The PDK used here is ASAP7 with modified .lib files: the timing, capacitance and power values were changed, while the .lef, .gds and wire RC files are unchanged. All results below are for the modified .lib, and differ from what the original PDK gives.

**src/rtl/seq_key_unlock_p.sv**
```systemverilog
// Bus-snooping key-sequence unlock: qualified reads in the BA12 window must hit
// KEY_SEQ in order; once unlocked, reads return a pseudo-random LFSR stream.
`timescale 1ns/1ps
module seq_key_unlock_p #(
  parameter int ADDR_W = 4,
  parameter int KEY_LEN = 4,
  parameter logic [KEY_LEN*ADDR_W-1:0] KEY_SEQ = 16'hC9A5,
  parameter int DATA_W = 2,
  parameter int LFSR_W = 6,
  parameter logic [LFSR_W-1:0] LFSR_SEED = 6'h2D,
  parameter logic [ADDR_W-1:0] RELOCK_ADDR = 4'hF,
  parameter bit WRITE_RELOCK = 1'b1,
  parameter int MAX_FAIL = 3,
  localparam int IDX_W = $clog2(KEY_LEN),
  localparam int FAIL_W = $clog2(MAX_FAIL+1)
) (
  input  logic              clk,
  input  logic              rst_n,
  input  logic              acc_stb,
  input  logic              sser,
  input  logic              ba13,
  input  logic              ba12,
  input  logic              br_w,
  input  logic [ADDR_W-1:0] ba_lo,
  output logic [DATA_W-1:0] sdrd,
  output logic              sdrd_oe,
  output logic              unlocked,
  output logic              locked_out,
  output logic [IDX_W-1:0]  key_idx
);
  localparam logic [1:0] SEEK = 2'd0, UNL = 2'd1, LOCK = 2'd2;
  localparam logic [IDX_W-1:0] LAST_IDX = IDX_W'(KEY_LEN-1);
  localparam logic [FAIL_W-1:0] FAIL_LIM = FAIL_W'(MAX_FAIL-1);

  if (LFSR_SEED == '0) begin : g_bad_seed
    $error("LFSR_SEED must be non-zero");
  end
  if (DATA_W > LFSR_W) begin : g_bad_dw
    $error("DATA_W must not exceed LFSR_W");
  end

  logic [ADDR_W-1:0] key_tab [KEY_LEN];
  for (genvar g = 0; g < KEY_LEN; g++) begin : g_key
    assign key_tab[g] = KEY_SEQ[g*ADDR_W +: ADDR_W];
  end

  logic [1:0]        state;
  logic [IDX_W-1:0]  idx;
  logic [FAIL_W-1:0] fail_cnt;
  logic [LFSR_W-1:0] lfsr;
  logic              qual, qrd, hit, hit0, relock;

  assign qual   = acc_stb & ~sser & ~ba13 & ba12;
  assign qrd    = qual & br_w;
  assign hit    = (ba_lo == key_tab[idx]);
  assign hit0   = (ba_lo == key_tab[0]);
  assign relock = (ba_lo == RELOCK_ADDR);

  assign sdrd       = lfsr[DATA_W-1:0];
  assign sdrd_oe    = qrd & (state == UNL) & ~relock;
  assign unlocked   = (state == UNL);
  assign locked_out = (state == LOCK);
  assign key_idx    = idx;

  always_ff @(posedge clk or negedge rst_n) begin
    if (!rst_n) begin
      state    <= SEEK;
      idx      <= '0;
      fail_cnt <= '0;
      lfsr     <= LFSR_SEED;
    end else if (qual) begin
      case (state)
        SEEK: if (qrd) begin
          if (hit) begin
            if (idx == LAST_IDX) begin
              state    <= UNL;
              idx      <= '0;
              fail_cnt <= '0;
              lfsr     <= LFSR_SEED;
            end else begin
              idx <= idx + 1'b1;
            end
          end else if (idx != '0) begin
            // Counter saturates at MAX_FAIL; the limit-reaching miss locks out.
            if (fail_cnt >= FAIL_LIM) begin
              state    <= LOCK;
              idx      <= '0;
              fail_cnt <= FAIL_W'(MAX_FAIL);
            end else begin
              fail_cnt <= fail_cnt + 1'b1;
              idx      <= hit0 ? IDX_W'(1) : '0;
            end
          end
        end
        UNL: begin
          if (qrd) begin
            if (relock) begin
              state <= SEEK;
              idx   <= '0;
            end else begin
              lfsr <= {lfsr[LFSR_W-2:0], lfsr[LFSR_W-1] ^ lfsr[LFSR_W-2]};
            end
          end else if (WRITE_RELOCK) begin
            state <= SEEK;
            idx   <= '0;
          end
        end
        default: ;
      endcase
    end
  end
endmodule

```
**config.mk**
```make
export PLATFORM = asap7
export DESIGN_NAME = seq_key_unlock_p
export DESIGN_NICKNAME = d
export VERILOG_FILES = /design/src/rtl/seq_key_unlock_p.sv
export SDC_FILE = /design/constraint.sdc
export NUM_CORES = 1
export LEC_CHECK = 0
export CAP_MARGIN = 25
export CORE_UTILIZATION = 66
export CORNER = TC
export CTS_BUF_LIST = BUFx16f_ASAP7_75t_R
export CTS_CLUSTER_SIZE = 30
export DETAILED_ROUTE_END_ITERATION = 16
export DONT_BUFFER_PORTS = 1
export GPL_ROUTABILITY_DRIVEN = 0
export HOLD_SLACK_MARGIN = 2.0
export PLACE_DENSITY = 0.85
export SETUP_SLACK_MARGIN = 50.0
export SYNTH_ARGS = -nofsm -noshare
export SYNTH_HDL_FRONTEND = slang
export SYNTH_SLANG_ARGS = --single-unit
export TC_NLDM_LIB_FILES = /design/modified/asap7sc7p5t_AO_RVT_TT_nldm_211120.lib /design/modified/asap7sc7p5t_INVBUF_RVT_TT_nldm_220122.lib /design/modified/asap7sc7p5t_OA_RVT_TT_nldm_211120.lib /design/modified/asap7sc7p5t_SIMPLE_RVT_TT_nldm_211120.lib /design/modified/asap7sc7p5t_SEQ_RVT_TT_nldm_220123.lib
```
**constraint.sdc**
```tcl
# times in ps, capacitances in fF
create_clock -name clk -period 810 [get_ports clk]
set_clock_uncertainty 5 [all_clocks]
set_input_delay 81 -clock clk [delete_from_list [all_inputs] [get_ports clk]]
set_output_delay 81 -clock clk [all_outputs]
set_load 1 [all_outputs]
```
**asap7_excerpts/config.mk**
```make
# Excerpt of asap7/config.mk
# The design's config.mk overrides what is set with ?=.
export DONT_USE_CELLS          = *x1p*_ASAP7* *xp*_ASAP7*
export DONT_USE_CELLS          += SDF* ICG*
export IO_PLACER_H             ?= M4
export IO_PLACER_V             ?= M5
export MIN_ROUTING_LAYER       ?= M2
export MIN_CLK_ROUTING_LAYER   ?= M4
export MAX_ROUTING_LAYER       ?= M7
```
**asap7_excerpts/tech.lef**
```lef
# Excerpt of asap7/lef/asap7_tech_1x_201209.lef
LAYER M1
  TYPE ROUTING ;
  DIRECTION VERTICAL ;
  PITCH 0.036 ;
  WIDTH 0.018 ;
END M1
LAYER M2
  TYPE ROUTING ;
  DIRECTION HORIZONTAL ;
  WIDTH 0.018 ;
  PITCH 0.045 0.036 ;
END M2
LAYER M3
  TYPE ROUTING ;
  DIRECTION VERTICAL ;
  PITCH 0.036 ;
  WIDTH 0.018 ;
END M3
LAYER M4
  TYPE ROUTING ;
  DIRECTION HORIZONTAL ;
  PITCH 0.048 ;
  WIDTH 0.024 ;
END M4
LAYER M5
  TYPE ROUTING ;
  DIRECTION VERTICAL ;
  PITCH 0.048 ;
  WIDTH 0.024 ;
END M5
LAYER M6
  TYPE ROUTING ;
  DIRECTION HORIZONTAL ;
  PITCH 0.064 ;
  WIDTH 0.032 ;
END M6
LAYER M7
  TYPE ROUTING ;
  DIRECTION VERTICAL ;
  PITCH 0.064 ;
  WIDTH 0.032 ;
  TYPE ROUTING ;
  DIRECTION VERTICAL ;
END M7
# Excerpt of asap7/lef/asap7sc7p5t_28_R_1x_220121a.lef
SITE asap7sc7p5t
  CLASS CORE ;
  SIZE 0.054 BY 0.270 ;
END asap7sc7p5t
```
**asap7_excerpts/setRC.tcl**
```tcl
# Excerpt of asap7/setRC.tcl
# Resistance in kohm and capacitance in fF, per um of wire. Final timing uses extracted values instead.
set_layer_rc -layer M2 -resistance 4.62311E-02 -capacitance 1.84542E-01
set_layer_rc -layer M3 -resistance 3.63251E-02 -capacitance 1.53955E-01
set_layer_rc -layer M4 -resistance 2.03083E-02 -capacitance 1.89434E-01
set_layer_rc -layer M5 -resistance 1.93005E-02 -capacitance 1.71593E-01
set_layer_rc -layer M6 -resistance 1.18619E-02 -capacitance 1.76146E-01
set_layer_rc -layer M7 -resistance 1.25311E-02 -capacitance 1.47030E-01
set_wire_rc -signal -resistance 3.23151E-02 -capacitance 1.73323E-01
set_wire_rc -clock -resistance 5.13971E-02 -capacitance 1.44549E-01
```
**asap7_excerpts/modified/cells.lib**
```liberty
/* modified .lib (not the original values) */
/* An excerpt, not the whole library; the values are the modified ones that the flow read. Cells:
   for some kinds of gate, the type with the most total area after synthesis (run 1). Some cells of
   the worst setup path after synthesis (run 1) are included. Delay tables are given for some arcs
   of that path, cut to the rows and columns near its slews and loads. The other tables are samples,
   cut to their first index points. Units and nominal conditions, the same in each file, are given
   once. Other cells, attributes and tables are omitted. */
/* /design/modified/asap7sc7p5t_AO_RVT_TT_nldm_211120.lib (modified) */
library (asap7sc7p5t_AO_RVT_TT_nldm_211120) {
  delay_model : table_lookup;
  capacitive_load_unit (1,ff);
  leakage_power_unit : "1pW";
  time_unit : "1ps";
  voltage_unit : "1V";
  input_threshold_pct_fall : 50;
  input_threshold_pct_rise : 50;
  nom_voltage : 0.7;
  output_threshold_pct_fall : 50;
  output_threshold_pct_rise : 50;
  slew_lower_threshold_pct_fall : 10;
  slew_lower_threshold_pct_rise : 10;
  slew_upper_threshold_pct_fall : 90;
  slew_upper_threshold_pct_rise : 90;
  lu_table_template (delay_template_7x7_x1) {
    variable_1 : input_net_transition;
    variable_2 : total_output_net_capacitance;
  }
  cell (AO21x1_ASAP7_75t_R) {
    area : 0.08748;
    leakage_power () {
      value : 161.373;
    }
    pin (Y) {
      direction : output;
      function : "(A1 * A2) + (B)";
    }
    pin (A1) {
      direction : input;
      capacitance : 0.400338;
    }
    pin (A2) {
      direction : input;
      capacitance : 0.410414;
    }
    pin (B) {
      direction : input;
      capacitance : 0.410931;
    }
  }
  cell (AO21x2_ASAP7_75t_R) {
    area : 0.10206;
    pin (Y) {
      direction : output;
      function : "(A1 * A2) + (B)";
      timing () {
        related_pin : "A2";
        timing_sense : positive_unate;
        timing_type : combinational;
        cell_fall (delay_template_7x7_x1) {
          index_1 ("10, 20, 40");
          index_2 ("1.44, 2.88");
          values ( \
            "19.965, 22.7422", \
            "22.4021, 25.1694", \
            "27.1609, 29.9184" \
          );
        }
      }
    }
    pin (A1) {
      direction : input;
      capacitance : 0.400564;
    }
    pin (A2) {
      direction : input;
      capacitance : 0.411696;
    }
    pin (B) {
      direction : input;
      capacitance : 0.412161;
    }
  }
}
/* /design/modified/asap7sc7p5t_INVBUF_RVT_TT_nldm_220122.lib (modified) */
library (asap7sc7p5t_INVBUF_RVT_TT_nldm_211120) {
  lu_table_template (delay_template_7x7_x1) {
    variable_1 : input_net_transition;
    variable_2 : total_output_net_capacitance;
  }
  power_lut_template (power_template_7x7_x1) {
    variable_1 : input_transition_time;
    variable_2 : total_output_net_capacitance;
  }
  cell (BUFx3_ASAP7_75t_R) {
    area : 0.08748;
    pin (Y) {
      direction : output;
      function : "A";
      timing () {
        related_pin : "A";
        timing_sense : positive_unate;
        timing_type : combinational;
        cell_rise (delay_template_7x7_x1) {
          index_1 ("5, 10");
          index_2 ("1.44, 2.88");
          values ( \
            "14.8758, 17.2107", \
            "16.5948, 18.918" \
          );
        }
      }
    }
    pin (A) {
      direction : input;
      capacitance : 0.52256;
    }
  }
  cell (BUFx6f_ASAP7_75t_R) {
    area : 0.1458;
    leakage_power () {
      value : 785.802;
    }
    pin (Y) {
      direction : output;
      function : "A";
    }
    pin (A) {
      direction : input;
      capacitance : 0.998382;
    }
  }
  cell (INVx1_ASAP7_75t_R) {
    area : 0.04374;
    leakage_power () {
      value : 50.1356;
    }
    pin (Y) {
      direction : output;
      function : "!A";
      timing () {
        related_pin : "A";
        timing_sense : negative_unate;
        timing_type : combinational;
        cell_fall (delay_template_7x7_x1) {
          index_1 ("5, 10, 20");
          index_2 ("0.72, 1.44");
          values ( \
            "5.16445, 7.22075", \
            "6.6332, 8.73726", \
            "8.69125, 11.5019" \
          );
        }
      }
      internal_power () {
        related_pin : "A";
        rise_power (power_template_7x7_x1) {
          index_1 ("5, 10, 20");
          index_2 ("0.72, 1.44, 2.88");
          values ( \
            "0.199385, 0.204601, 0.208126", \
            "0.190629, 0.19555, 0.197057", \
            "0.187559, 0.19067, 0.196854" \
          );
        }
      }
    }
    pin (A) {
      direction : input;
      capacitance : 0.626127;
    }
  }
}
/* /design/modified/asap7sc7p5t_OA_RVT_TT_nldm_211120.lib (modified) */
library (asap7sc7p5t_OA_RVT_TT_nldm_211120) {
  lu_table_template (delay_template_7x7_x1) {
    variable_1 : input_net_transition;
    variable_2 : total_output_net_capacitance;
  }
  cell (OA211x2_ASAP7_75t_R) {
    area : 0.11664;
    leakage_power () {
      value : 304.216;
    }
    pin (Y) {
      direction : output;
      function : "(A1 * B * C) + (A2 * B * C)";
      timing () {
        related_pin : "A1";
        timing_sense : positive_unate;
        timing_type : combinational;
        cell_rise (delay_template_7x7_x1) {
          index_1 ("5, 10, 20");
          index_2 ("1.44, 2.88");
          values ( \
            "17.7135, 20.5325", \
            "18.6622, 21.4847", \
            "20.7462, 23.5585" \
          );
        }
      }
    }
    pin (A1) {
      direction : input;
      capacitance : 0.463687;
    }
    pin (A2) {
      direction : input;
      capacitance : 0.491063;
    }
    pin (B) {
      direction : input;
      capacitance : 0.374121;
    }
    pin (C) {
      direction : input;
      capacitance : 0.384231;
    }
  }
}
/* /design/modified/asap7sc7p5t_SIMPLE_RVT_TT_nldm_211120.lib (modified) */
library (asap7sc7p5t_SIMPLE_RVT_TT_nldm_211120) {
  lu_table_template (delay_template_7x7_x1) {
    variable_1 : input_net_transition;
    variable_2 : total_output_net_capacitance;
  }
  power_lut_template (power_template_7x7_x1) {
    variable_1 : input_transition_time;
    variable_2 : total_output_net_capacitance;
  }
  cell (AND2x2_ASAP7_75t_R) {
    area : 0.08748;
    leakage_power () {
      value : 179.743;
    }
    pin (Y) {
      direction : output;
      function : "(A * B)";
    }
    pin (A) {
      direction : input;
      capacitance : 0.483326;
    }
    pin (B) {
      direction : input;
      capacitance : 0.526322;
    }
  }
  cell (AND3x1_ASAP7_75t_R) {
    area : 0.08748;
    pin (Y) {
      direction : output;
      function : "(A * B * C)";
      timing () {
        related_pin : "A";
        timing_sense : positive_unate;
        timing_type : combinational;
        cell_rise (delay_template_7x7_x1) {
          index_1 ("40, 80");
          index_2 ("0.72, 1.44");
          values ( \
            "34.0318, 38.2462", \
            "41.2797, 45.5026" \
          );
        }
      }
    }
    pin (A) {
      direction : input;
      capacitance : 0.589755;
    }
    pin (B) {
      direction : input;
      capacitance : 0.553015;
    }
    pin (C) {
      direction : input;
      capacitance : 0.55229;
    }
  }
  cell (NAND2x1_ASAP7_75t_R) {
    area : 0.08748;
    leakage_power () {
      value : 85.7614;
    }
    pin (Y) {
      direction : output;
      function : "(!A) + (!B)";
      timing () {
        related_pin : "A";
        timing_sense : negative_unate;
        timing_type : combinational;
        cell_rise (delay_template_7x7_x1) {
          index_1 ("5, 10, 20");
          index_2 ("1.44, 2.88, 5.76");
          values ( \
            "15.4759, 22.1824, 35.478", \
            "17.5786, 24.2628, 37.5681", \
            "21.7552, 28.5222, 41.8268" \
          );
        }
      }
      internal_power () {
        related_pin : "B";
        rise_power (power_template_7x7_x1) {
          index_1 ("5, 10");
          index_2 ("0.72, 1.44, 2.88");
          values ( \
            "0.191956, 0.199592, 0.205776", \
            "0.184404, 0.190387, 0.197307" \
          );
        }
      }
    }
    pin (A) {
      direction : input;
      capacitance : 0.990183;
    }
    pin (B) {
      direction : input;
      capacitance : 0.990331;
    }
  }
  cell (NOR3x1_ASAP7_75t_R) {
    area : 0.16038;
    leakage_power () {
      value : 147.087;
    }
    pin (Y) {
      direction : output;
      function : "(!A * !B * !C)";
      timing () {
        related_pin : "A";
        timing_sense : negative_unate;
        timing_type : combinational;
        cell_rise (delay_template_7x7_x1) {
          index_1 ("5, 10");
          index_2 ("0.72, 1.44, 2.88");
          values ( \
            "6.68925, 8.8703, 13.1069", \
            "7.67237, 9.91391, 14.1191" \
          );
        }
      }
    }
    pin (A) {
      direction : input;
      capacitance : 1.06583;
    }
    pin (B) {
      direction : input;
      capacitance : 1.03535;
    }
    pin (C) {
      direction : input;
      capacitance : 1.00051;
    }
  }
  cell (OR3x1_ASAP7_75t_R) {
    area : 0.08748;
    leakage_power () {
      value : 99.7744;
    }
    pin (Y) {
      direction : output;
      function : "(A) + (B) + (C)";
    }
    pin (A) {
      direction : input;
      capacitance : 0.573764;
    }
    pin (B) {
      direction : input;
      capacitance : 0.53647;
    }
    pin (C) {
      direction : input;
      capacitance : 0.536748;
    }
  }
  cell (OR5x2_ASAP7_75t_R) {
    area : 0.13122;
    pin (Y) {
      direction : output;
      function : "(A) + (B) + (C) + (D) + (E)";
      timing () {
        related_pin : "E";
        timing_sense : positive_unate;
        timing_type : combinational;
        cell_fall (delay_template_7x7_x1) {
          index_1 ("5, 10");
          index_2 ("1.44, 2.88, 5.76");
          values ( \
            "48.9988, 53.5762, 60.7442", \
            "50.0162, 54.5901, 61.7544" \
          );
        }
      }
    }
    pin (A) {
      direction : input;
      capacitance : 0.501592;
    }
    pin (B) {
      direction : input;
      capacitance : 0.455394;
    }
    pin (C) {
      direction : input;
      capacitance : 0.453605;
    }
    pin (D) {
      direction : input;
      capacitance : 0.455077;
    }
    pin (E) {
      direction : input;
      capacitance : 0.491007;
    }
  }
  cell (TIEHIx1_ASAP7_75t_R) {
    area : 0.04374;
    leakage_power () {
      value : 1.0522;
    }
    pin (H) {
      direction : output;
      function : "1";
    }
  }
  cell (XNOR2x2_ASAP7_75t_R) {
    area : 0.16038;
    leakage_power () {
      value : 253.095;
    }
    pin (Y) {
      direction : output;
      function : "(A * B) + (!A * !B)";
      timing () {
        related_pin : "A";
        timing_sense : positive_unate;
        timing_type : combinational;
        when : "B";
        cell_rise (delay_template_7x7_x1) {
          index_1 ("5, 10, 20");
          index_2 ("1.44, 2.88, 5.76");
          values ( \
            "24.3551, 28.4654, 35.524", \
            "25.6392, 29.7489, 36.809", \
            "28.1395, 32.2357, 39.2694" \
          );
        }
      }
    }
    pin (A) {
      direction : input;
      capacitance : 0.962928;
    }
    pin (B) {
      direction : input;
      capacitance : 0.930945;
    }
  }
}
/* /design/modified/asap7sc7p5t_SEQ_RVT_TT_nldm_220123.lib (modified) */
library (asap7sc7p5t_SEQ_RVT_TT_nldm_220123) {
  lu_table_template (delay_template_7x7) {
    variable_1 : input_net_transition;
    variable_2 : total_output_net_capacitance;
  }
  power_lut_template (passive_power_template_7x1) {
    variable_1 : input_transition_time;
  }
  cell (DFFASRHQNx1_ASAP7_75t_R) {
    area : 0.37908;
    leakage_power () {
      value : 395.32;
    }
    pin (QN) {
      direction : output;
      function : "IQN";
      timing () {
        related_pin : "CLK";
        timing_sense : non_unate;
        timing_type : rising_edge;
        cell_rise (delay_template_7x7) {
          index_1 ("5, 10, 20");
          index_2 ("0.72, 1.44");
          values ( \
            "53.8503, 59.2962", \
            "55.6612, 61.1054", \
            "59.1844, 64.6467" \
          );
        }
      }
    }
    pin (CLK) {
      direction : input;
      capacitance : 0.45827;
      internal_power () {
        when : "(!D * !RESETN * !SETN * !QN)";
        rise_power (passive_power_template_7x1) {
          index_1 ("5, 10, 20");
          values ( \
            "0.256333, 0.253544, 0.248859" \
          );
        }
      }
    }
    pin (D) {
      direction : input;
      capacitance : 0.556062;
    }
    pin (RESETN) {
      direction : input;
      capacitance : 0.732392;
    }
    pin (SETN) {
      direction : input;
      capacitance : 1.06866;
    }
    ff (IQN,IQNN) {
      clear : "!SETN";
      clocked_on : "CLK";
      next_state : "!D";
      preset : "!RESETN";
    }
  }
}
```
The following results are with the modified .lib, not the original.
# Yosys cells after proc, flatten, opt, wreduce, memory -nomap -nowiden
# Cells that the tools add are included.
[totals]
register_bits = 12
output_inout_bits = 7
elab_cells = 71
[op_classes]
addsub = 2
order_cmp = 2
eq_ne = 16
mux = 28
bitwise_logic = 11
reduce_logical = 8
[op_table]
columns = ["cell", "count"]
rows = [
  ["2-bit 2-to-1 mux", 15],
  ["6-bit 2-to-1 mux", 5],
  ["7-bit AND reduction", 2],
  ["6-bit case mux with 2 select lines", 1],
  ["5-bit AND reduction", 2],
  ["3-bit inequality test, second input constant", 3],
  ["4-bit binary-select mux with 2-bit select", 1],
  ["4-bit 2-to-1 mux", 2],
  ["2-bit inequality test, second input constant", 4],
  ["2-bit case mux with 2 select lines", 2],
  ["1-bit AND", 6],
  ["2-bit nonzero test", 3],
  ["2-bit by 1-bit adder with 2-bit output, second input constant", 2],
  ["2-bit equality test, second input constant", 2],
  ["4-bit by 3-bit equality test with 1-bit output, second input constant", 1],
  ["4-bit equality test", 1],
  ["4-bit equality test, second input constant", 1],
  ["2-bit by 1-bit inequality test with 1-bit output, second input constant", 2],
  ["3-bit greater-or-equal comparator, second input constant", 1],
  ["3-bit by 2-bit inequality test with 1-bit output, second input constant", 1],
  ["1-bit NOT", 3],
  ["2-bit NOT with 3-bit output", 1],
  ["2-bit by 1-bit equality test with 1-bit output, second input constant", 1],
  ["2-bit greater-or-equal comparator, second input constant", 1],
  ["other kinds (3)", 4],
]

# Depth between registers and ports, before layout
# Gate-level depths: netlist (run 1).
[logic_depth]
word_depth = 8
depth_mapped = 10
mapped_depth_nobuf = 7

# Worst setup path after synthesis (run 1)
# Ideal clock, no wire load.
[synth_timing]
kind = "input to register"
startpoint = "in ba_lo[3]"
endpoint = "reg state[0]"
arrival_time_ps = 253.3
t_required_ps = 785.7
path_slack_ps = 532.4
cell_stages = 7
path_buffers = 1
path_cell_list = "INVx1 > OR5x2 > AO21x2 > NAND2x1 > AND3x1 > AO21x1 > BUFx3"
[synth_between]
elab_chain_cells = 4
[synth_rtl]
columns = ["element", "line", "text"]
rows = [
  ["start: declaration", "24", "input logic [ADDR_W-1:0] ba_lo,"],
  ["4-bit equality test", "55", "assign hit = (ba_lo == key_tab[idx]);"],
  ["2-bit 2-to-1 mux", "74", "if (hit) begin"],
  ["2-bit 2-to-1 mux", "73", "SEEK: if (qrd) begin"],
  ["2-bit case mux with 2 select lines", "72", "case (state)"],
  ["end signal: assignment", "67", "state <= SEEK;"],
  ["end signal: assignment", "76", "state <= UNL;"],
  ["end signal: assignment", "86", "state <= LOCK;"],
  ["end: declaration", "47", "logic [1:0] state;"],
]
# Parallel ways exist; a longest one is shown, timed or not. The select of a mux whose other input is x is not followed.
# A chain may end at the register's enable or synchronous reset.

# Worst setup path after layout (run 1)
[layout_timing]
startpoint = "reg idx[1] (netlist: key_idx[1])"
endpoint = "reg fail_cnt[0]"
[layout_between]
elab_chain_cells = 7
[layout_rtl]
columns = ["element", "line", "text"]
rows = [
  ["start: declaration", "48", "logic [IDX_W-1:0] idx;"],
  ["start signal: assignment", "81", "idx <= idx + 1'b1;"],
  ["start signal: assignment", "91", "idx <= hit0 ? IDX_W'(1) : '0;"],
  ["2-bit NOT with 3-bit output (implied by the code)", "55", ""],
  ["4-bit binary-select mux with 2-bit select", "55", ""],
  ["4-bit 2-to-1 mux (implied by the code) (2 in a row)", "55", ""],
  ["4-bit equality test", "55", ""],
  ["2-bit by 1-bit inequality test with 1-bit output (no line) / 2-bit nonzero test (equally long branches)", "n/a", ""],
  ["5-bit AND reduction (no line)", "n/a", ""],
  ["end signal: assignment", "88", "fail_cnt <= FAIL_W'(MAX_FAIL);"],
  ["end signal: assignment", "90", "fail_cnt <= fail_cnt + 1'b1;"],
  ["end: declaration", "49", "logic [FAIL_W-1:0] fail_cnt;"],
]
# Parallel ways exist; a longest one is shown, timed or not. The select of a mux whose other input is x is not followed.

# Cells and area after synthesis (run 1), for the excerpt's cell types
[synth_cell_usage]
columns = ["lib_cell", "count", "area_um2"]
rows = [
  ["DFFASRHQNx1", 12, 4.549],
  ["NAND2x1", 9, 0.787],
  ["INVx1", 16, 0.700],
  ["AO21x1", 7, 0.612],
  ["BUFx6f", 4, 0.583],
  ["AND2x2", 5, 0.437],
  ["AND3x1", 5, 0.437],
  ["OR3x1", 5, 0.437],
  ["OR5x2", 3, 0.394],
  ["NOR3x1", 2, 0.321],
  ["OA211x2", 2, 0.233],
  ["BUFx3", 2, 0.175],
  ["XNOR2x2", 1, 0.160],
  ["AO21x2", 1, 0.102],
  ["TIEHIx1", 1, 0.044],
  ["other types (16)", 27, 3.222],
  ["total", 102, 13.195],
]

# Worst setup path after synthesis (run 1), arc by arc
# Ideal clock, no wire load.
[synth_path_start]
kind = "input to register"
port_arrival_ps = 81.0
[synth_path_arcs]
columns = ["lib_cell", "arc", "edges", "in_slew_ps", "fanout", "load_fF", "arc_delay_ps", "t_out_ps"]
rows = [
  ["INVx1", "A to Y", "rise to fall", 0.0, 2, 1.03, 4.6, 85.6],
  ["OR5x2", "E to Y", "fall to fall", 6.8, 1, 0.41, 46.1, 131.7],
  ["AO21x2", "A2 to Y", "fall to fall", 13.8, 4, 2.66, 23.2, 154.9],
  ["NAND2x1", "A to Y", "fall to rise", 12.4, 8, 5.15, 35.7, 190.6],
  ["AND3x1", "A to Y", "rise to rise", 60.2, 1, 0.41, 35.9, 226.5],
  ["AO21x1", "B to Y", "rise to rise", 12.5, 1, 0.52, 12.3, 238.8],
  ["BUFx3", "A to Y", "rise to rise", 7.9, 1, 0.56, 14.5, 253.3],
]
[synth_capture]
arrival_time_ps = 253.3
t_required_ps = 785.7
path_slack_ps = 532.4

The following results are with the modified .lib, not the original.
==> results of run 1 <==
## cells by family (layout without fill, tap and decap cells)
logic type      Yosys count  in the layout
simple gates             39             39
flops                    12             12
compound gates           22             22
other cells               1             12
xor+xnor                  1              1
buf+inv                  27             21
## cell usage after synthesis (all sizes together)
master	n
DFFASRHQN	12
AND4	1
XNOR2	1
AOI21	2
AO32	1
OR3	5
OR5	4
OR4	2
AND2	5
OAI21	1
AO21	8
OA21	1
AO22	2
OA211	2
TIEHI	1
AND5	1
NOR3	2
NAND2	9
NOR2	2
OR2	2
AOI22	4
AND3	6
BUF	10
AO221	1
INV	17
## power breakdown
| part | switching [mW] | internal (mW) | total, mW |
|---|---|---|---|
| combinational | 0.00108 | 0.000756 | 0.00184 |
| clock | 0.00735 | 0.0243 | 0.0316 |
| sequential | 0.000113 | 0.0124 | 0.0125 |
| total | 0.00853 | 0.0374 | 0.0460 |
## sequential cells by signal, summed over array words and instances, names as in the netlist
register	cells
key_idx	2
lfsr	6
fail_cnt	2
state	2
## per-layer routing
metal  routed length (µm)  part of all wire (%)  track usage [%]  vias to the layer above
M7                      0                     0                0                        -
M6                      0                     0                0                        0
M5                     13                   6.5             2.15                        0
M4                     20                    10             3.10                       16
M3                     94                    47             12.6                       70
M2                     73                    36             14.4                      480
M1                      -                     -                -                      343
## through the flow
stage | hold slack, ps | std cells | area (µm²) | total power, mW | setup WS [ps]
after floorplan | 48.0 | 113 | 13.7 | 0.0144 | 532
after global placement | 48.9 | 135 | 13.6 | 0.0145 | 513
after detailed placement | 48.9 | 135 | 13.6 | 0.0145 | 510
after CTS | 13.1 | 139 | 14.6 | 0.0462 | 509
after global routing | 12.6 | 139 | 14.6 | 0.0469 | 498
final | 13.4 | 139 | 14.6 | 0.0460 | 507
## layout make-up
type	count	area (µm²)	share of cell area (%)
inverters	17	0.802	5.50
clock buffers	3	0.962	6.60
multi-input cells	62	6.75	46.3
clock inverters	1	0.0583	0.400
well taps	32	0.933	6.40
tie cells	12	0.525	3.60
flip-flops and latches	12	4.55	31.2
## cells in the final DEF, fill, tap and decap left out, types with 2 or more instances in the layout
| master | instances |
|---|---|
| AO22x1_ASAP7_75t_R | 2 |
| OR4x1_ASAP7_75t_R | 2 |
| NOR3x1_ASAP7_75t_R | 2 |
| BUFx16f_ASAP7_75t_R | 3 |
| DFFASRHQNx1_ASAP7_75t_R | 12 |
| AO21x1_ASAP7_75t_R | 7 |
| AND2x2_ASAP7_75t_R | 5 |
| OA211x2_ASAP7_75t_R | 2 |
| AND3x1_ASAP7_75t_R | 5 |
| AOI22x1_ASAP7_75t_R | 4 |
| TIEHIx1_ASAP7_75t_R | 12 |
| OR5x2_ASAP7_75t_R | 3 |
| OR3x1_ASAP7_75t_R | 5 |
| INVx1_ASAP7_75t_R | 16 |
| OR2x2_ASAP7_75t_R | 2 |
| NAND2x1_ASAP7_75t_R | 9 |
| AOI21x1_ASAP7_75t_R | 2 |
| NOR2x1_ASAP7_75t_R | 2 |
## worst min path at each step
stage / slack (ps) / cells after the start / startpoint / to
6_report: 13 / 0 / rst_n / lfsr[2]$_DFFE_PN1P_
5_1_grt: 13 / 0 / rst_n / lfsr[3]$_DFFE_PN1P_
4_1_cts: 13 / 0 / rst_n / lfsr[2]$_DFFE_PN1P_
3_5_place_dp: 49 / 0 / rst_n / lfsr[2]$_DFFE_PN1P_
3_3_place_gp: 49 / 0 / rst_n / lfsr[2]$_DFFE_PN1P_
2_1_floorplan: 48 / 1 / lfsr[0]$_DFFE_PN1P_ / lfsr[0]$_DFFE_PN1P_
==> metrics.yaml, run 1 <==
hold_path:
  holdCritPathClass: "in -> async"
route:
  detail_route.iter0.violations: 31
  post_drt_via_cell_ratio: 6.54
  wire_per_inst_um: 1.45
  vias_after_detailed_routing: 909
  detail_route.wirelength_um: 201
  route.antenna.remaining_nets: 0
  drt_drc_violations_left: 0
  drtPass1Iterations: 2
pwr:
  power.ir.vdd_worst_mv: 1.86
  power.leakage_nw: 15.7
  power_per_cell_area_mw_per_mm2: 3150
setup_path:
  critPathTopFamily: "simple AND/OR/NAND/NOR gates"
  register_to_register_setup_slack_ps: 507
  worst_path_max_delay_cell: "DFFASRHQNx1_ASAP7_75t_R"
  crit_fanout: 9
  worstPathCellList: "INVx5, OR3x1, AO21x1, AO21x2, NAND2x1, OR5x2, AND3x4"
  crit_type: "reg -> reg"
  end_kind: "register"
  crit_path_start_kind: "register"
  worst_setup_path_endpoint: "fail_cnt[0]$_DFFE_PN0P_"
  worst_setup_path_startpoint: "key_idx[1]$_DFFE_PN0P_"
  critPathArrivalTime_ps: 312
  ff_to_ff_path_depth: 7
  rr_endpoint: "fail_cnt[0]$_DFFE_PN0P_"
  critical_path_depth: 7
  regToRegStartpoint: "key_idx[1]$_DFFE_PN0P_"
  worst-endpoint-required_ps: 819
  crit_path_max_incr_delay_ps: 93
  cp_num_buf_inv: 1
global_routing:
  global_route_congestion_overflow_total: 0
  grt_first_pass_wirelength_um: 356
  grt_pass1_vias: 848
  gr-usage-all-layers_pct: 6.55
  grt_max_degree: 13
synth:
  synth_top_cells_by_area: "DFFASRHQNx1_ASAP7_75t_R (34%), NAND2x1_ASAP7_75t_R (6.0%), INVx1_ASAP7_75t_R (5.3%), AO21x1_ASAP7_75t_R (4.6%), AOI22x1_ASAP7_75t_R (4.4%)"
  synth_simple_gate_area_share_pct: 30.9
  yosys_warnings: 1
  library_cells_used_by_synthesis: 31
  yosys.area.top_type_share_pct: 34.5
  synth_area_um2: 13.2
  yosys.area_share.xor_xnor_pct: 1.22
  synthesized_instance_count: 102
  largest_family_of_logic_cells_by_synthesized_area: "simple AND/OR/NAND/NOR gates"
  postSynthAreaPerCell_um2: 0.129
  synth_top_area_cell: "DFFASRHQNx1_ASAP7_75t_R"
  synth-seq-area-share_pct: 34.5
  area_fraction_in_compound_gates_after_synthesis_pct: 19.0
  ys_ff_latch: 12
  synth_adder_area_share_pct: 0
cells_and_area:
  final_layout_size_suffix_gt1_share_pct: 20.6
  antennaDiodeCount: 0
  design.final.nets: 119
  finish.utilization_pct: 76.2
  area_growth_syn_to_layout_pct: 10.5
  final.fill_count: 103
floorplan:
  top_level_ports: 18
  floorplan.die_area_um2: 41.9
  chipWidth_um: 6.47
  std_cell_rows: 16
  dieHeight_um: 6.47
  start_util_pct: 69.0
  design.core.area_um2: 19.1
clock_network:
  cts.hold.buffers_added: 0
  clk_sink_count: 12
  clkLatencyLatePin_ps: 33
  clk_pin_slew_ps: 8
  tritoncts_clock_tree: "built"
  cts-root-buf: "BUFx16f_ASAP7_75t_R"
  cts_resized: 0
  clock_tree.buffer_depth: 2
  ctsHtreeMaxLevel: 1
  cts-buffers-inserted: 3
  postCtsSetupBuffers: 0
timing:
  fin_crit_ps: 303
  final-setup-viol-count: 0
  tns_ps: 0
  slew_violations: 0
  fin_crit_sh_pct: 37.4
  fmaxAchievable_mhz: 3300
  max-slew-margin-rel_pct: 72.3
  finalHoldViolations: 0
  tightest_slew_ps: 88.8
  unrepaired_setup_endpoints_after_global_routing: "no"
run:
  max-cap-violations: 0
outcome:
  outcome: "finished clean"
placed_design:
  hpwlAfterDp_um: 163
  io_buffer_count: 0
Power figures use the tool's default switching activity.
==> inputs of run 2 (changes only) <==
Settings changed: CORE_UTILIZATION 66 to 61, PLACE_DENSITY 0.85 to 0.79.
Clock period 810 ps to 310 ps, I/O delays scaled along.
The following results are with the modified .lib, not the original.
==> run 2 against run 1 <==
Register-to-register slack worse by 460 ps. Final area rose by 7.4%. Final cell count up 7.9%. Largest power group unchanged. Highest routed layer unchanged. Sequential power increased to 2.6 times the previous value. Critical endpoint is now lfsr[2]$_DFFE_PN1P_. Combinational power grew to 3.9 times the previous value. Total power grew to 2.7 times the previous value. Maximum frequency rose by 17%. Utilization grew 2.8 points. First-iteration DRC count fell by 77%. Die area up 5.6%. Flip-flop and latch count unchanged.
==> metrics.yaml, run 2 (same netlist as run 1, synthesis figures left out) <==
outcome:
  outcome: "finished clean"
timing:
  tightest_slew_ps: 64.0  # -24.8 ps
  max-slew-margin-rel_pct: 80.0  # +7.7 points
  unrepaired_setup_endpoints_after_global_routing: "yes"
  fin_crit_sh_pct: 83.5  # +46 points
  fin_crit_ps: 259  # -43.9 ps
  tns_ps: 0  # unchanged
  final-setup-viol-count: 0  # unchanged
  finalHoldViolations: 0  # unchanged
  hold-worst-slack_ps: 10.1  # -3.26 ps
  slew_violations: 0  # unchanged
  fmaxAchievable_mhz: 3860  # +17%
route:
  m2Wirelength_um: 84  # +15%
  m3_wirelength_um: 124  # +32%
  vias_after_detailed_routing: 964  # +6.1%
  wl_m4_um: 24  # +20%
  detail_route.iter0.violations: 7  # -77%
  wire_per_inst_um: 1.63  # +12%
  drt_drc_violations_left: 0  # unchanged
  drtPass1Iterations: 2  # unchanged
  route.antenna.remaining_nets: 0  # unchanged
  post_drt_via_cell_ratio: 6.43  # -1.7%
  detail_route.wirelength_um: 244  # +21%
global_routing:
  gr-usage-all-layers_pct: 7.18  # +0.64 points
  grt_first_pass_wirelength_um: 396  # +11%
  grt_max_degree: 13  # unchanged
  grt_pass1_vias: 911  # +7.4%
  global_route_congestion_overflow_total: 0  # unchanged
cells_and_area:
  most-common-layout-cells: "INVx1_ASAP7_75t_R (15), DFFASRHQNx1_ASAP7_75t_R (12), TIEHIx1_ASAP7_75t_R (12), NAND2x1_ASAP7_75t_R (8), BUFx3_ASAP7_75t_R (8)"
  register_area_um2: 4.55  # unchanged
  final.fill_count: 94  # -8.7%
  largest_reg_flops: 6  # unchanged
  largest_register: "lfsr"
  multiInputGateArea_um2: 6.82  # +1.1%
  final_layout_size_suffix_gt1_share_pct: 30.5  # +9.9 points
  antennaDiodeCount: 0  # unchanged
  area_growth_syn_to_layout_pct: 18.7
  design.final.nets: 130  # +9.2%
  finish.utilization_pct: 79.0  # +2.8 points
  instances_no_fill: 150  # +7.9%
  mostFrequentLayoutCell: "INVx1_ASAP7_75t_R"
setup_path:
  regToRegStartpoint: "key_idx[1]$_DFFE_PN0P_"
  ff_to_ff_path_depth: 6  # -1
  rr_endpoint: "lfsr[2]$_DFFE_PN1P_"
  crit_fanout: 6  # -3
  crit_path_start_kind: "register"
  crit_type: "reg -> reg"
  register_to_register_setup_slack_ps: 51  # -456 ps
  critPathArrivalTime_ps: 266  # -46 ps
  worst-endpoint-required_ps: 317  # -502 ps
  end_kind: "register"
floorplan:
  design.core.area_um2: 19.8  # +3.7%
  top_level_ports: 18  # unchanged
  start_util_pct: 66.5  # -2.4 points
  floorplan.die_area_um2: 44.2  # +5.6%
  std_cell_rows: 16  # unchanged
  chipWidth_um: 6.65  # +2.8%
  dieHeight_um: 6.65  # +2.8%
placed_design:
  numPlacedInstances: 137  # +1.5%
  io_buffer_count: 0  # unchanged
  hpwlAfterDp_um: 172  # +5.8%
clock_network:
  ctsHtreeMaxLevel: 1  # unchanged
  clock_tree.buffer_depth: 2  # unchanged
  clk_pin_slew_ps: 8  # about the same
  clk_sink_count: 12  # unchanged
  clkLatencyLatePin_ps: 33  # about the same
  cts-buffers-inserted: 3  # unchanged
  cts-root-buf: "BUFx16f_ASAP7_75t_R"
  tritoncts_clock_tree: "built"
pwr:
  fin_total_pwr_mw: 0.124  # +170%
  power_per_cell_area_mw_per_mm2: 7890  # +150%
  power.ir.vdd_worst_mv: 4.00  # +120%
  power.leakage_nw: 19.9  # +26%
run:
  max-cap-violations: 0  # unchanged
hold_path:
  holdCritPathClass: "in -> async"
==> run 2: cell types whose count changed in the layout (fill, tap and decap cells not counted), sizes merged <==
cell and delta:
BUF +11
==> run 2: per-stage QoR <==
| step | area [µm²] | worst slack, ps |
|---|---|---|
| after floorplan | 13.7 | 45.1 |
| after global placement | 13.8 | 42.7 |
| after detailed placement | 13.8 | 40.0 |
| after CTS | 15.5 | 50.5 |
| after global routing | 15.7 | 47.0 |
| final | 15.7 | 51.1 |
==> run 2: layer usage <==
metal	GRT usage (%)	share of wire [%]	vias to the layer above
M2	14.6	34	513
M5	1.79	4.9	0
M1	-	-	365
M7	0	0	-
M3	15.5	51	68
M6	0	0	0
M4	3.01	9.8	18
==> run 2: repair_timing <==
| action | 4_1_cts | 5_1_grt |
|---|---|---|
| hold buffers | 2 | 0 |
| hold endpoints to repair | 12 | 0 |
| setup endpoints to repair | 6 | 10 |
| setup buffers | 5 | 2 |
| gates resized for setup | 0 | 2 |
| pin swaps | 1 | 7 |
==> run 2: final cells by class <==
cell class / instances / share of cell area [%]
tap: 32 / 5.96
multi-input combinational: 62 / 43.6
sequential: 12 / 29.1
clock buffer: 3 / 6.15
timing repair buffer: 11 / 6.33
inverter: 17 / 5.21
clock inverter: 1 / 0.372
tie: 12 / 3.35
==> run 2: worst max path at each step <==
stage	start	endpoint
CTS	key_idx[0]$_DFFE_PN0P_	fail_cnt[0]$_DFFE_PN0P_
global placement	key_idx[0]$_DFFE_PN0P_	fail_cnt[0]$_DFFE_PN0P_
global route	key_idx[1]$_DFFE_PN0P_	lfsr[2]$_DFFE_PN1P_
finish	key_idx[1]$_DFFE_PN0P_	lfsr[2]$_DFFE_PN1P_
detailed placement	key_idx[0]$_DFFE_PN0P_	fail_cnt[0]$_DFFE_PN0P_
floorplan	key_idx[1]$_DFFE_PN0P_	lfsr[1]$_DFFE_PN0P_
==> run 2: power by group <==
group	switching (mW)	internal [mW]	total (mW)
Sequential	0.000146	0.0324	0.0325
Combinational	0.00416	0.00302	0.00720
Clock	0.0204	0.0635	0.0838
Total	0.0247	0.0989	0.124
==> run 2: critical path: stages, from the launching register on <==
cell and delay (ps):
DFFASRHQNx1_ASAP7_75t_R 62, BUFx6f_ASAP7_75t_R 25, OR5x2_ASAP7_75t_R 43, AO21x2_ASAP7_75t_R 26
OR3x1_ASAP7_75t_R 27, AO221x2_ASAP7_75t_R 35, AOI22x1_ASAP7_75t_R 14
==> inputs of run 3 (changes only) <==
Clock period 310 ps to 250 ps, I/O delays scaled along.
The following results are with the modified .lib, not the original.
==> run 3 against run 2 <==
The run now ends with setup timing unresolved. Non-clock buffer count rose by 6. Largest cell class unchanged. Setup slack got worse by 58 ps. Total power rose by 20%. Count of clock-buffer cells in the layout did not move. Critical endpoint is now lfsr[3]$_DFFE_PN1P_. Critical path type unchanged. Routed wire length rose by 2.5%. Utilization rose by 3.2 points. Final cell count rose by 3.3%.
==> metrics.yaml, run 3 (same netlist as run 1, synthesis figures left out) <==
cells_and_area:
  most-common-layout-cells: "INVx1_ASAP7_75t_R (14), BUFx3_ASAP7_75t_R (13), DFFASRHQNx1_ASAP7_75t_R (12), TIEHIx1_ASAP7_75t_R (12), NAND2x1_ASAP7_75t_R (8)"
  largest_register: "lfsr"
  mostFrequentLayoutCell: "INVx1_ASAP7_75t_R"
  final_area_um2: 16.3  # +4.0%
  final.fill_count: 98  # +4.3%
  largest_reg_flops: 6  # unchanged
  instances_no_fill: 155  # +3.3%
  design.final.nets: 136  # +4.6%
  antennaDiodeCount: 0  # unchanged
  finish.utilization_pct: 82.1  # +3.2 points
  area_growth_syn_to_layout_pct: 23.4
  final_layout_size_suffix_gt1_share_pct: 35.8  # +5.3 points
timing:
  hold-worst-slack_ps: 3.52  # -6.61 ps
  max-slew-margin-rel_pct: 82.7  # +2.7 points
  finalHoldViolations: 0  # unchanged
  fin_ws_ps: -7.07  # -58.2 ps
  tightest_slew_ps: 55.3  # -8.70 ps
  unrepaired_setup_endpoints_after_global_routing: "yes"
  fin_crit_sh_pct: 103  # +19 points
  fin_crit_ps: 257  # -1.79 ps
  final-setup-viol-count: 8  # +8
  fmaxAchievable_mhz: 3890  # +0.70%
  slew_violations: 0  # unchanged
  tns_ps: -39.0  # -39.0 ps
outcome:
  outcome: "finished, violations left"
  violations: "setup timing"
setup_path:
  critPathArrivalTime_ps: 264  # -2 ps
  rr_endpoint: "lfsr[3]$_DFFE_PN1P_"
  register_to_register_setup_slack_ps: -7  # -58 ps
  end_kind: "register"
  ff_to_ff_path_depth: 6  # unchanged
  regToRegStartpoint: "key_idx[1]$_DFFE_PN0P_"
  crit_fanout: 6  # unchanged
  worst-endpoint-required_ps: 257  # -60 ps
  crit_path_start_kind: "register"
  crit_type: "reg -> reg"
global_routing:
  global_route_congestion_overflow_total: 0  # unchanged
  gr-usage-all-layers_pct: 7.73  # +0.55 points
  grt_max_degree: 13  # unchanged
  grt_first_pass_wirelength_um: 418  # +5.6%
  grt_pass1_vias: 974  # +6.9%
clock_network:
  ctsHtreeMaxLevel: 1  # unchanged
  clk_pin_slew_ps: 8  # about the same
  tritoncts_clock_tree: "built"
  clock_tree.buffer_depth: 2  # unchanged
  cts-buffers-inserted: 3  # unchanged
  clkLatencyLatePin_ps: 33  # about the same
  cts-root-buf: "BUFx16f_ASAP7_75t_R"
  clk_sink_count: 12  # unchanged
placed_design:
  postPlaceCellArea_um2: 14.5  # +5.1%
  preCtsSetupSlack_ps: -15.8  # -55.8 ps
  numPlacedInstances: 144  # +5.1%
  io_buffer_count: 0  # unchanged
  hpwlAfterDp_um: 188  # +9.3%
floorplan:
  dieHeight_um: 6.65  # unchanged
  chipWidth_um: 6.65  # unchanged
  start_util_pct: 66.5  # unchanged
  top_level_ports: 18  # unchanged
  design.core.area_um2: 19.8  # unchanged
  floorplan.die_area_um2: 44.2  # unchanged
  std_cell_rows: 16  # unchanged
pwr:
  fin_total_pwr_mw: 0.149  # +20%
  power.ir.vdd_worst_mv: 6.17  # +54%
  power.leakage_nw: 23.1  # +16%
  power_per_cell_area_mw_per_mm2: 9130  # +16%
route:
  detail_route.iter0.violations: 25  # +18
  post_drt_via_cell_ratio: 6.36  # -1.0%
  wl_m4_um: 25  # +4.2%
  m3_wirelength_um: 132  # +6.5%
  vias_after_detailed_routing: 986  # +2.3%
  top_layer: "M5"
  drt_drc_violations_left: 0  # unchanged
  detail_route.wirelength_um: 250  # +2.5%
  m2Wirelength_um: 78  # -7.1%
  wire_per_inst_um: 1.61  # -0.85%
  route.antenna.remaining_nets: 0  # unchanged
  drtPass1Iterations: 3  # +1
run:
  max-cap-violations: 0  # unchanged
hold_path:
  holdCritPathClass: "in -> async"
==> run 3: changes by cell type in the layout (fill, tap and decap cells not counted), sizes merged <==
cell and delta:
INV -1, BUF +6
==> run 3: area by class of cell <==
| cell class | instances | area [µm²] | share of cell area (%) |
|---|---|---|---|
| tap | 32 | 0.933 | 5.73 |
| clock buffer | 3 | 0.962 | 5.91 |
| multi-input combinational | 62 | 6.91 | 42.4 |
| inverter | 17 | 0.831 | 5.10 |
| tie | 12 | 0.525 | 3.22 |
| timing repair buffer | 17 | 1.57 | 9.67 |
| sequential | 12 | 4.55 | 27.9 |
==> run 3: how the worst max path moves through the flow <==
| stage | from | end | slack, ps |
|---|---|---|---|
| finish | key_idx[1]$_DFFE_PN0P_ | lfsr[3]$_DFFE_PN1P_ | -7 |
| detailed placement | key_idx[1]$_DFFE_PN0P_ | lfsr[3]$_DFFE_PN1P_ | -16 |
| global route | key_idx[1]$_DFFE_PN0P_ | lfsr[3]$_DFFE_PN1P_ | -11 |
| global placement | key_idx[1]$_DFFE_PN0P_ | lfsr[2]$_DFFE_PN1P_ | -12 |
| CTS | key_idx[1]$_DFFE_PN0P_ | lfsr[3]$_DFFE_PN1P_ | -5 |
| floorplan | key_idx[1]$_DFFE_PN0P_ | lfsr[1]$_DFFE_PN0P_ | -13 |
==> run 3: layer usage <==
layer / vias to the layer above / GRT usage, %
M7: - / 0
M6: 0 / 0
M5: 0 / 2.98
M4: 18 / 3.20
M3: 68 / 16.9
M2: 524 / 14.6
M1: 376 / -
==> run 3: timing repair <==
action                                  4_1_cts  5_1_grt
setup buffers                                 4        2
hold endpoints to repair                     12        0
pin swaps                                    15       12
resized for setup                             4        0
hold buffers                                  2        0
endpoints found under the setup margin       13       14
==> run 3: critical path, cell delays in order, from the launching register on <==
cell and delay (ps):
DFFASRHQNx1_ASAP7_75t_R 63, BUFx3_ASAP7_75t_R 24, OR5x2_ASAP7_75t_R 42, AO21x2_ASAP7_75t_R 26, OR3x1_ASAP7_75t_R 27, AO221x2_ASAP7_75t_R 34
AOI22x1_ASAP7_75t_R 13
==> run 3: power breakdown <==
group	internal (mW)	switching [mW]	leakage [nW]
Clock	0.0770	0.0226	2.95
Sequential	0.0402	0.000143	2.96
Combinational	0.00357	0.00518	17.2
Total	0.121	0.0280	23.1
